===== src/rtl/bcd_scan_display.sv =====
// Scans a 12-digit packed BCD snapshot onto one seven-segment position per DWELL cycles.
// Optional leading-zero blanking is enabled by defining LZ_BLANK_EN.
module bcd_scan_display #(
  parameter int DWELL = 4
) (
  input  logic        i_clk,
  input  logic        i_rst,
  input  logic [47:0] i_digits,
  output logic [6:0]  o_seg,
  output logic        o_dp,
  output logic [3:0]  o_idx,
  output logic        o_frame
);

  typedef enum logic {LOAD, SHOW} state_t;

  localparam logic [7:0] DWELL_LAST = 8'(DWELL - 1);

  state_t      state, state_nx;
  logic [47:0] snap, snap_nx;
  logic [3:0]  idx, idx_nx;
  logic [7:0]  cnt, cnt_nx;
  logic [6:0]  seg_nx;
  logic        dp_nx;
  logic [3:0]  out_idx_nx;
  logic        frame_nx;
  logic [3:0]  cur_digit;
  logic [6:0]  glyph;
  logic        separator;
  logic        blanked;
`ifdef LZ_BLANK_EN
  logic        blank, blank_nx;
`endif

  always_comb begin
    cur_digit = 4'h0;
    for (int d = 0; d < 12; d++) begin
      if (idx == 4'(d)) cur_digit = snap[4*d +: 4];
    end
  end

  // Invalid BCD renders as a dash so a corrupted counter is visible.
  always_comb begin
    case (cur_digit)
      4'd0:    glyph = 7'h3F;
      4'd1:    glyph = 7'h06;
      4'd2:    glyph = 7'h5B;
      4'd3:    glyph = 7'h4F;
      4'd4:    glyph = 7'h66;
      4'd5:    glyph = 7'h6D;
      4'd6:    glyph = 7'h7D;
      4'd7:    glyph = 7'h07;
      4'd8:    glyph = 7'h7F;
      4'd9:    glyph = 7'h6F;
      default: glyph = 7'h40;
    endcase
  end

  assign separator = (idx == 4'd3) || (idx == 4'd6) || (idx == 4'd9);

  always_comb begin
    state_nx   = state;
    snap_nx    = snap;
    idx_nx     = idx;
    cnt_nx     = cnt;
    seg_nx     = 7'h00;
    dp_nx      = 1'b0;
    out_idx_nx = 4'hF;
    frame_nx   = 1'b0;
    blanked    = 1'b0;
`ifdef LZ_BLANK_EN
    blank_nx   = blank;
`endif
    case (state)
      LOAD: begin
        snap_nx  = i_digits;
        idx_nx   = 4'd11;
        cnt_nx   = 8'd0;
        frame_nx = 1'b1;
        state_nx = SHOW;
`ifdef LZ_BLANK_EN
        blank_nx = 1'b1;
`endif
      end
      SHOW: begin
`ifdef LZ_BLANK_EN
        // Flag only survives while every digit so far was zero; ones is never blanked.
        blanked  = blank && (cur_digit == 4'd0) && (idx != 4'd0);
        blank_nx = blank && (cur_digit == 4'd0);
`endif
        out_idx_nx = idx;
        seg_nx     = blanked ? 7'h00 : glyph;
        dp_nx      = !blanked && separator;
        if (cnt == DWELL_LAST) begin
          cnt_nx = 8'd0;
          if (idx == 4'd0) state_nx = LOAD;
          else             idx_nx   = idx - 4'd1;
        end else begin
          cnt_nx = cnt + 8'd1;
        end
      end
      default: state_nx = LOAD;
    endcase
  end

  always_ff @(posedge i_clk) begin
    if (i_rst) begin
      state   <= LOAD;
      snap    <= '0;
      idx     <= 4'd11;
      cnt     <= 8'd0;
      o_seg   <= 7'h00;
      o_dp    <= 1'b0;
      o_idx   <= 4'hF;
      o_frame <= 1'b0;
`ifdef LZ_BLANK_EN
      blank   <= 1'b1;
`endif
    end else begin
      state   <= state_nx;
      snap    <= snap_nx;
      idx     <= idx_nx;
      cnt     <= cnt_nx;
      o_seg   <= seg_nx;
      o_dp    <= dp_nx;
      o_idx   <= out_idx_nx;
      o_frame <= frame_nx;
`ifdef LZ_BLANK_EN
      blank   <= blank_nx;
`endif
    end
  end

endmodule


===== config.mk =====
export PLATFORM = ihp-sg13g2
export DESIGN_NAME = bcd_scan_display
export DESIGN_NICKNAME = d
export VERILOG_FILES = /design/src/rtl/bcd_scan_display.sv
export SDC_FILE = /design/constraint.sdc
export NUM_CORES = 1
export LEC_CHECK = 0
export BUFFER_PORTS_ARGS = -buffer_cell sg13g2_buf_2
export CAP_MARGIN = 20
export CORE_MARGIN = 18
export CORE_UTILIZATION = 30
export DETAILED_ROUTE_END_ITERATION = 12
export PLACE_DENSITY = 0.49
export RECOVER_POWER = 100
export SYNTH_ARGS = -nofsm -noshare
export SYNTH_HDL_FRONTEND = slang
export SYNTH_SLANG_ARGS = --single-unit

===== constraint.sdc =====
create_clock -name i_clk -period 3.1 [get_ports i_clk]
set_clock_uncertainty 0.05 [all_clocks]
set_input_delay 0.155 -clock i_clk [delete_from_list [all_inputs] [get_ports i_clk]]
set_output_delay 0.155 -clock i_clk [all_outputs]
set_load 0.05 [all_outputs]

==> results of run 1 <==
-- sequential cells by signal (all words and copies together) (netlist names) --
signal and count:
o_idx 4, snap 48, cnt 8, state 1, o_seg 7, o_frame 1
o_dp 1, idx 4
-- worst paths after layout --
kind | start | endpoint | slack [ps] | cells past startpoint
max | idx[2] | o_seg[3] | 1060 | 9
max reg2reg | idx[2] | o_seg[3] | 1060 | 9
min | i_digits[39] | snap[39] | 20 | 3
min reg2reg | cnt[0] | cnt[0] | 250 | 1
-- where the power goes --
| part | internal [mW] | switching, mW | total [mW] |
|---|---|---|---|
| clock network | 0.777 | 0.323 | 1.10 |
| registers | 1.33 | 0.0155 | 1.34 |
| logic | 0.0855 | 0.0798 | 0.165 |
| total | 2.19 | 0.418 | 2.61 |
-- cell usage after synthesis, drive strengths merged --
library cell and count:
dfrbpq 74, nand2 62, a21oi 58, nand2b 56, buf 32, nor2 27, nand3 19, o21ai 13
a22oi 9, mux2 7, and2 6, inv 6, nor2b 6, a21o 5, and3 5, nand3b 5
nand4 5, nor3 5, xor2 5, nor4 3, or2 3, xnor2 3, a221oi 2, or4 2
and4 1, tiehi 1
-- logic make-up (layout without fill, tap and decap cells) --
kind of cell / Yosys count / count (layout) / synth area share [%]
compound gates: 87 / 87 / 12.0
xor+xnor: 8 / 8 / 1.67
buf+inv: 38 / 176 / 6.43
flops: 74 / 74 / 52.0
mux: 7 / 7 / 1.95
other cells: 1 / 74 / 0.104
simple gates: 205 / 205 / 25.8
-- per-layer routing --
layer   GRT usage [%]  vias up  routed length (um)
Metal5              0        -                   0
Metal4              0        0                 304
Metal3           8.69       54                6100
Metal2           14.0     1397                7760
Metal1              -     1814                   -
-- layout by cell type (no fill, tap or decap), types with 19 or more instances in the layout --
cell / count
a21oi_1: 58
dfrbpq_1: 74
dlygate4sd3_1: 47
nand3_1: 19
tiehi: 74
nor2_1: 27
nand2_1: 62
nand2b_1: 56
buf_1: 51
buf_2: 49
-- through the flow --
step / hold slack (ps) / cell area, sq um / std cells / worst slack [ps] / utilization, %
global placement: 236 / 7920 / 561 / 1320 / 34.5
floorplan: 220 / 7500 / 493 / 1720 / -
CTS: 1.18 / 9450 / 630 / 1300 / 41.2
detailed placement: 243 / 7920 / 561 / 1300 / 34.5
finish: 21.5 / 9420 / 631 / 1060 / 41.1
global route: 16.6 / 9420 / 631 / 884 / 41.1
-- repair_timing --
action	4_1_cts	5_1_grt
setup buffers	0	0
endpoints found under the hold margin	44	1
endpoints found under the setup margin	0	0
hold buffers	46	1
-- worst reg2reg max path: stages, from the launching register on --
cell and delay (ps):
dfrbpq_1 250, buf_1 200, buf_1 200, nor2_1 120
nand3_1 90, o21ai_1 80, nor4_1 400, nand3_1 280
nand2_1 80, and4_1 160
-- final cells by class --
type	count	share of cell area (%)
Multi-Input combinational cell	307	30.4
Clock inverter	6	0.347
Inverter	6	0.347
Timing Repair Buffer	147	16.8
Sequential cell	74	38.5
Tie cell	74	5.70
Clock buffer	17	7.95
==> summary.txt, run 1 <==
Run status
  • Status: complete, but fails checks
  • Failing checks: fanout limit

Power and ir drop
  • Pleak: roughly 900 nW
  • Overall Power: about 2.6 mW
  • PD cells: 277 nW/um^2
  • Maximum VDD drop: between 4 and 5 mV

Floorplanning
  • Die Y: between 150 and 200 um
  • Well Taps: 0
  • Starting Density: between 30% and 40%
  • I/O pin cnt: 63
  • Core area: about 23000 sq um
  • # rows: 40
  • Horiz. Die Dim: 188 um
  • DIE AREA: between 30000 and 40000 sq um

Worst setup path
  • CP max-delay cell: nor4_1
  • Crit path kind: reg -> reg
  • Cell chain of the critical path: buf_1 -> buf_1 -> nor2_1 -> nand3_1 -> o21ai_1 -> nor4_1 -> nand3_1 -> nand2_1 -> and4_1
  • Buf/Inv on CP: 2
  • Critical Path RT: about 3200 ps
  • Cell family with most CP delay: simple AND/OR/NAND/NOR gates
  • Crit path largest cell delay: approximately 400 ps
  • Worst setup EP type: register
  • Largest fanout on the critical path: 8
  • Arr. time, crit path: about 2200 ps
  • Crit path launch type: register

Routing
  • Drt first pass iters: 5
  • Via Count: approximately 3.3k
  • Drt wl/cell: about 22 um
  • Number of remaining DRC errors: 0
  • Antenna Nets Post-Route: 0
  • DRT iter0 DRCs: 140
  • Routed vias/inst: 5.17
  • Drt total wl: between 10000 and 15000 um

Final layout
  • Layout cell share with drive strength beyond 1: 11.9%
  • Multi-input logic area: 2860 sq um
  • # diodes: 0
  • Layout area overhead: 35.3%
  • Fill cells: roughly 1.4k
  • Nets@finish: 677
  • FF/Latch Area: roughly 3600 sq um

Place
  • Final RePlAce weighted congestion: ~0.51
  • Detailed-placement wirelength estimate: roughly 11000 um
  • Buffers on Ports: between 60 and 70

STA
  • Fin crit period: just over 2000 ps
  • Fin crit share: approximately two thirds
  • RSZ-0062 raised after global routing: false
  • Worst relative slew slack: just over 80%
  • Sum Neg Setup Slack: 0 ps
  • Highest Clock Rate: between 400 and 500 MHz
  • Worst slew pin tran: ~460 ps
  • Max-fanout violation count: 1
  • Pins over their slew limit: 0
  • Final setup viols: 0
  • Final Hold Violating Endpoints: 0

Global route
  • GRT Total Usage: under 10%
  • Initial antenna violation count: 0
  • Largest net degree at the start of global routing: 17
  • Gr ovfl total: 0
  • Vias in the first global route: 3463
  • First-pass GRT wire length: between 20000 and 25000 um

Synthesis
  • Syn Area/Cell: roughly 17 sq um
  • Top-area cell type share of the netlist area: approximately 52%
  • Post-Syn Instances: 420
  • Synth Register Bits: 74
  • Post-synth cell types: 36
  • Synth area leader: dfrbpq_1
  • Synthesized cell area: 6970 sq um
  • Number of synthesis warnings: 1
  • Main area contributors after synthesis: dfrbpq_1 52%, a21oi_1 7.6%, nand2b_1 7.3%
  • Seq/Total Area, Yosys: ~52%

Clocking
  • CTS tree: built
  • Post-CTS resize count: 0
  • H-tree levels: 4
  • Num CTS Buffers: 17
  • CTS Root Cell: buf_8
  • Clock Pin Slew Worst Setup and Hold Paths: ~30 ps
  • Clk Latency, worst-skew pair: roughly 300 ps
  • CTS Sinks: 74
  • CTS max path bufs: 2

Min path
  • HP Class: in -> reg

Flow run
  • Max-cap violations: 0
No activity file was read; power rests on OpenSTA's default activity.
==> inputs of run 2 (changes only) <==
==> constraint.sdc (replaced) <==
create_clock -name i_clk -period 2.1 [get_ports i_clk]
set_clock_uncertainty 0.05 [all_clocks]
set_input_delay 0.105 -clock i_clk [delete_from_list [all_inputs] [get_ports i_clk]]
set_output_delay 0.105 -clock i_clk [all_outputs]
set_load 0.05 [all_outputs]
==> run 2 against run 1 <==
  * The run still ends with fanout limit unresolved
  * Worst setup slack got worse by 720 ps
  * Total power grew 48%
  * Worst hold slack improved by 230 ps
  * Final cell count increased by 0.63%
  * Via count decreased by 0.21%
  * Sequential cell count unchanged
  * Clock power grew 47%
  * Maximum frequency up 16%
  * Highest routed layer unchanged
==> summary.txt, run 2 (same netlist as run 1, synthesis figures left out) <==
Floorplanning
  • Core area: about 23000 sq um
  • # rows: 40
  • DIE AREA: between 30000 and 40000 sq um
  • Die Y: 188 um
  • Starting Density: 30.4%
  • Horiz. Die Dim: 188 um
  • I/O pin cnt: between 60 and 70
  • Well Taps: 0

STA
  • RSZ-0062 raised after global routing: false
  • Fin crit share: 83.9%
  • Fin crit period: around 1800 ps
  • WHS: ~250 ps
  • PnR worst setup slack: approximately 340 ps
  • Final Hold Violating Endpoints: 0
  • Highest Clock Rate: around 570 MHz
  • Worst relative slew slack: a little under nine tenths
  • Max-fanout violation count: 1
  • Pins over their slew limit: 0
  • Final setup viols: 0
  • Worst slew pin tran: 349 ps
  • Sum Neg Setup Slack: 0 ps

Worst setup path
  • Critical Path RT: 2230 ps
  • Largest fanout on the critical path: 8
  • Arr. time, crit path: 1890 ps
  • Crit path largest cell delay: 270 ps
  • Crit path kind: reg -> reg
  • Buf/Inv on CP: 2
  • Crit path launch type: register
  • Cell family with most CP delay: simple AND/OR/NAND/NOR gates
  • CP max-delay cell: dfrbpq_1
  • Worst setup EP type: register
  • Cell chain of the critical path: buf_1 -> buf_1 -> mux2_2 -> and2_1 -> nor4_1 -> and2_1 -> mux2_2 -> nor3_2

Routing
  • Via Count: around 3.3k
  • Drt total wl: 13800 um
  • Drt first pass iters: 4
  • Routed vias/inst: around 5.1
  • DRT iter0 DRCs: 130
  • Number of remaining DRC errors: 0
  • Antenna Nets Post-Route: 0
  • Drt wl/cell: roughly 22 um

Clocking
  • Clock Pin Slew Worst Setup and Hold Paths: 30 ps
  • CTS Root Cell: buf_8
  • Clk Latency, worst-skew pair: around 300 ps
  • H-tree levels: 4
  • Post-CTS Setup Bufs: 0
  • CTS tree: built
  • CTS Sinks: between 70 and 80
  • Num CTS Buffers: 17
  • CTS max path bufs: 2

Min path
  • HP Class: reg -> reg

Power and ir drop
  • PD cells: 406 nW/um^2
  • Pleak: about 890 nW
  • Maximum VDD drop: 15.0 mV

Global route
  • Gr ovfl total: 0
  • GRT Total Usage: ~5.4%
  • First-pass GRT wire length: around 22000 um
  • Initial antenna violation count: 0
  • Vias in the first global route: 3477
  • Largest net degree at the start of global routing: 17

Final layout
  • Final Non-Filler Cells: 635
  • # diodes: 0
  • Post-route cell area: between 9000 and 10000 sq um
  • Reg with most FFs: snap
  • Commonest cells after routing, fill and taps aside: 74 x dfrbpq_1, 74 x tiehi, 62 x nand2_1
  • Nets@finish: about 680
  • Layout area overhead: 36.1%
  • Layout cell share with drive strength beyond 1: 11.8%
  • Number of flip-flops in the largest register: 48
  • Biggest registers after layout: snap: 48 flops, cnt: 8 flops, o_seg: 7 flops

Flow run
  • Max-cap violations: 0

Place
  • Detailed-placement wirelength estimate: 10900 um
  • Buffers on Ports: slightly above 60
  • Placed cell area: between 7000 and 8000 sq um
  • Pre-CTS WS: between 300 and 400 ps
  • Inst Count DP: between 500 and 600
  • Final RePlAce weighted congestion: between 0.5 and 0.6

Run status
  • Failing checks: fanout limit
  • Status: complete, but fails checks
run 2: routing by layer:
layer / track usage (%) / routed length, um / vias to the layer above / share of wire [%]
Metal5: 0 / 0 / - / 0
Metal4: 0.0752 / 138 / 0 / 1.0
Metal3: 8.49 / 5950 / 32 / 43
Metal2: 13.6 / 7680 / 1394 / 56
Metal1: - / - / 1832 / -
run 2: final timing paths:
check	start	endpoint	slack, ps	depth (start not counted)
max	idx[1]	o_seg[4]	340	8
min	cnt[0]	cnt[0]	250	1
max reg2reg	idx[1]	o_seg[4]	340	8
min reg2reg	cnt[0]	cnt[0]	250	1
run 2: per-stage QoR:
step           total power [mW]  utilization (%)
6_report                   3.85             41.3
4_1_cts                    3.89             41.5
3_5_place_dp               2.19             34.6
2_1_floorplan              2.12                -
3_3_place_gp               2.19             34.6
5_1_grt                    3.97             41.3
run 2: repair_timing:
action                                 4_1_cts  5_1_grt
setup endpoints to repair                    0        0
hold buffers                                49        0
gates resized for setup                      0        0
endpoints found under the hold margin       48        0
run 2: layout make-up:
cell class / count / area, sq um
clock buffer: 17 / 749
tie: 74 / 537
sequential: 74 / 3630
clock inverter: 6 / 32.7
timing repair buffer: 151 / 1630
inverter: 6 / 32.7
fill: 1456 / 13500
multi-input combinational: 307 / 2880
run 2: where the power goes:
group	total [mW]	internal, mW	switching, mW
clock	1.62	1.15	0.475
combinational	0.244	0.128	0.115
sequential	1.98	1.96	0.0236
==> inputs of run 3 (changes only) <==
--- a/config.mk
+++ b/config.mk
@@ -5,12 +5,13 @@
 export SDC_FILE = /design/constraint.sdc
 export NUM_CORES = 1
 export LEC_CHECK = 0
+export ABC_AREA = 1
 export BUFFER_PORTS_ARGS = -buffer_cell sg13g2_buf_2
 export CAP_MARGIN = 20
 export CORE_MARGIN = 18
 export CORE_UTILIZATION = 30
 export DETAILED_ROUTE_END_ITERATION = 12
-export PLACE_DENSITY = 0.49
+export PLACE_DENSITY = 0.51
 export RECOVER_POWER = 100
 export SYNTH_ARGS = -nofsm -noshare
 export SYNTH_HDL_FRONTEND = slang
==> constraint.sdc (replaced) <==
create_clock -name i_clk -period 1.53 [get_ports i_clk]
set_clock_uncertainty 0.05 [all_clocks]
set_input_delay 0.0765 -clock i_clk [delete_from_list [all_inputs] [get_ports i_clk]]
set_output_delay 0.0765 -clock i_clk [all_outputs]
set_load 0.05 [all_outputs]
==> run 3 against run 2 <==
  * The flow still finishes with violations (fanout limit)
  * Sequential share of layout area increased by 1.2 points
  * Register-to-register slack got worse by 250 ps
  * Final area is 3.0% lower
  * Sequential cell count unchanged
  * Clock power rose by 37%
  * Worst hold slack got worse by 25 ps
  * Count of clock-buffer cells in the layout unchanged
  * Total power up 36%
  * Combinational power is 25% higher
  * Synthesized cell count increased by 1.4%
  * Sequential power is 38% higher
==> summary.txt, run 3 <==
STA
  • Highest Clock Rate: a little under 700 MHz
  • PnR worst setup slack: 87.4 ps
  • Worst slew pin tran: roughly 270 ps
  • Final setup viols: 0
  • RSZ-0062 raised after global routing: false
  • Fin crit period: roughly 1400 ps
  • WHS: 222 ps
  • Pins over their slew limit: 0
  • Worst relative slew slack: 89.1%
  • Final Hold Violating Endpoints: 0
  • Fin crit share: between 90% and 100%
  • Max-fanout violation count: 1
  • Sum Neg Setup Slack: 0 ps

Routing
  • Metal3 wire length: 5840 um
  • Drt first pass iters: 4
  • Routed vias/inst: ~4.8
  • Drt wl/cell: 19.9 um
  • Via Count: about 3.2k
  • DRT iter0 DRCs: roughly 120
  • Number of remaining DRC errors: 0
  • Metal4 WL: roughly 300 um
  • Metal2 Wirelength: about 6900 um
  • Max layer used: Metal4
  • Drt total wl: about 13000 um
  • Antenna Nets Post-Route: 0

Clocking
  • H-tree levels: 4
  • CTS Root Cell: buf_8
  • Clock Pin Slew Worst Setup and Hold Paths: around 30 ps
  • CTS tree: built
  • Num CTS Buffers: 17
  • CTS Sinks: between 70 and 80
  • Clk Latency, worst-skew pair: roughly 300 ps
  • CTS max path bufs: 2

Floorplanning
  • Well Taps: 0
  • Horiz. Die Dim: ~180 um
  • Starting Density: a little over 30%
  • # rows: 38
  • DIE AREA: approximately 33000 sq um
  • Core area: between 20000 and 25000 sq um
  • I/O pin cnt: between 60 and 70
  • Die Y: ~180 um

Worst setup path
  • Worst r2r path cells: 13
  • Worst R2R End: o_seg[3]
  • Cell chain of the critical path: inv_4 -> nor2_2 -> buf_1 -> and2_1 -> nand2_1 -> nand2_2 -> nor2_2 -> nand3_1 -> buf_1 -> nand2_1 -> nand2_1 -> nand2_1 -> a21oi_1
  • Crit path kind: reg -> reg
  • Critical Path RT: about 1700 ps
  • FF-to-FF Start: idx[1]
  • R2R setup slack: just under 90 ps
  • Arr. time, crit path: 1570 ps
  • Crit path largest cell delay: about 250 ps
  • Most used cell, CP: nand2_1
  • Crit path launch type: register
  • Worst setup EP type: register
  • Largest fanout on the critical path: 7
  • CP max-delay cell: dfrbpq_1

Place
  • Detailed-placement wirelength estimate: just over 10000 um
  • Pre-CTS WS: 43.3 ps
  • Placed cell area: ~7600 sq um
  • Buffers on Ports: 62
  • Final RePlAce weighted congestion: between 0.4 and 0.5

Global route
  • First-pass GRT wire length: 20400 um
  • Largest net degree at the start of global routing: 17
  • Initial antenna violation count: 0
  • Vias in the first global route: roughly 3.3k
  • GRT Total Usage: between 5 and 6%
  • Gr ovfl total: 0

Final layout
  • Commonest cells after routing, fill and taps aside: 101 x nand2_1, 74 x tiehi, 72 x dfrbpq_1
  • FF/Latch Area: roughly 3600 sq um
  • Fill cells: approximately 1.3k
  • Number of flip-flops in the largest register: between 40 and 50
  • Reg with most FFs: snap
  • Layout area overhead: 43.3%
  • Most common cell after layout, fill and taps aside: nand2_1
  • Layout cell share with drive strength beyond 1: around 14%
  • Nets@finish: 700
  • # diodes: 0
  • Post-route cell area: 9190 sq um
  • Multi-input logic area: approximately 2300 sq um
  • Biggest registers after layout: snap: 48 flops, cnt: 8 flops, o_seg: 7 flops

Min path
  • HP Class: reg -> reg
  • Hold Crit Depth: 1
  • Hold Path Origin: cnt[0]
  • Worst hold endpoint: cnt[0]

Synthesis
  • Synth top cells by count: 101 x nand2_1, 74 x dfrbpq_1, 60 x inv_1, 58 x o21ai_1, 33 x nor2_1
  • Main area contributors after synthesis: dfrbpq_1 56%, nand2_1 11%, o21ai_1 8.2%
  • Post-synth cell types: 22
  • Top-count cell post-synth: nand2_1
  • Synthesized cell area: 6420 sq um
  • Syn Area/Cell: ~15 sq um
  • Top-area cell type share of the netlist area: a little under three fifths
  • Seq/Total Area, Yosys: roughly 56%
  • Synth Register Bits: 74
  • Synth Flop Type: dfrbpq_1
  • Synth area leader: dfrbpq_1
  • Post-Syn Instances: around 430
  • Number of synthesis warnings: 1

Power and ir drop
  • PD cells: 571 nW/um^2
  • Pleak: between 700 and 800 nW
  • Maximum VDD drop: around 4.7 mV

Flow run
  • Max-cap violations: 0

Run status
  • Failing checks: fanout limit
  • Status: complete, but fails checks
run 3: cell types whose count changed after synthesis, moves of 9 or more:
cell / before / now
a21oi_1: 58 / 8
a22oi_1: 9 / 0
inv_1: 6 / 60
nand2_1: 62 / 101
nand2b_1: 56 / 0
nand3_1: 19 / 30
nor2_2: 0 / 11
o21ai_1: 13 / 58
run 3: how the worst max path moves through the flow:
stage / slack (ps) / depth (start not counted) / to / from
after global placement: 80 / 9 / o_seg[5] / idx[2]
after floorplan: 360 / 12 / o_seg[1] / idx[1]
after global routing: 10 / 12 / o_seg[5] / idx[1]
after CTS: 40 / 10 / o_seg[5] / idx[0]
final: 90 / 13 / o_seg[3] / idx[1]
after detailed placement: 40 / 10 / o_seg[5] / idx[0]
run 3: critical path: cells and delay by family (launching register included):
kind,cells,cell delay (ps)
AND/OR/NAND/NOR,9,680
buffers and inverters,3,300
flip-flops,1,250
AO/OA/AOI/OAI,1,60
run 3: power breakdown:
| part | switching [mW] | total (mW) | internal [mW] |
|---|---|---|---|
| logic | 0.158 | 0.304 | 0.146 |
| registers | 0.0287 | 2.73 | 2.70 |
| clock network | 0.644 | 2.22 | 1.57 |
run 3: layer usage:
layer   vias to the layer above  global-route usage, %
Metal5                        -                      0
Metal4                        0                  0.257
Metal3                       39                   9.02
Metal1                     1772                      -
Metal2                     1343                   13.1
run 3: cell type report:
cell class / instances / area share, %
Sequential cell: 74 / 39.5
Multi-Input combinational cell: 273 / 24.8
Timing Repair Buffer: 146 / 17.4
Clock buffer: 17 / 8.15
Tie cell: 74 / 5.84
Inverter: 64 / 3.91
Clock inverter: 6 / 0.355
run 3: per-stage QoR:
stage	cells	total power [mW]	utilization, %
2_1_floorplan	499	2.87	-
3_3_place_gp	572	2.98	36.0
3_5_place_dp	572	2.98	36.0
4_1_cts	644	5.30	43.6
5_1_grt	654	5.41	43.9
6_report	654	5.25	43.9
run 3: logic make-up (layout without fill, tap and decap cells):
family                 count (synthesis)  count (layout)  synth area share, %
buffers and inverters                 78             233                 7.80
AO/OA/AOI/OAI                         66              66                 9.33
XOR/XNOR                               1               1                0.226
other                                  1              74                0.113
flip-flops                            74              74                 56.5
AND/OR/NAND/NOR                      206             206                 26.0
run 3: repair_timing:
item                                    in CTS  in global routing
endpoints found under the setup margin       0                  7
endpoints found under the hold margin       49                  0
setup buffers                                0                 10
resized for setup                            0                  3
hold buffers                                49                  0
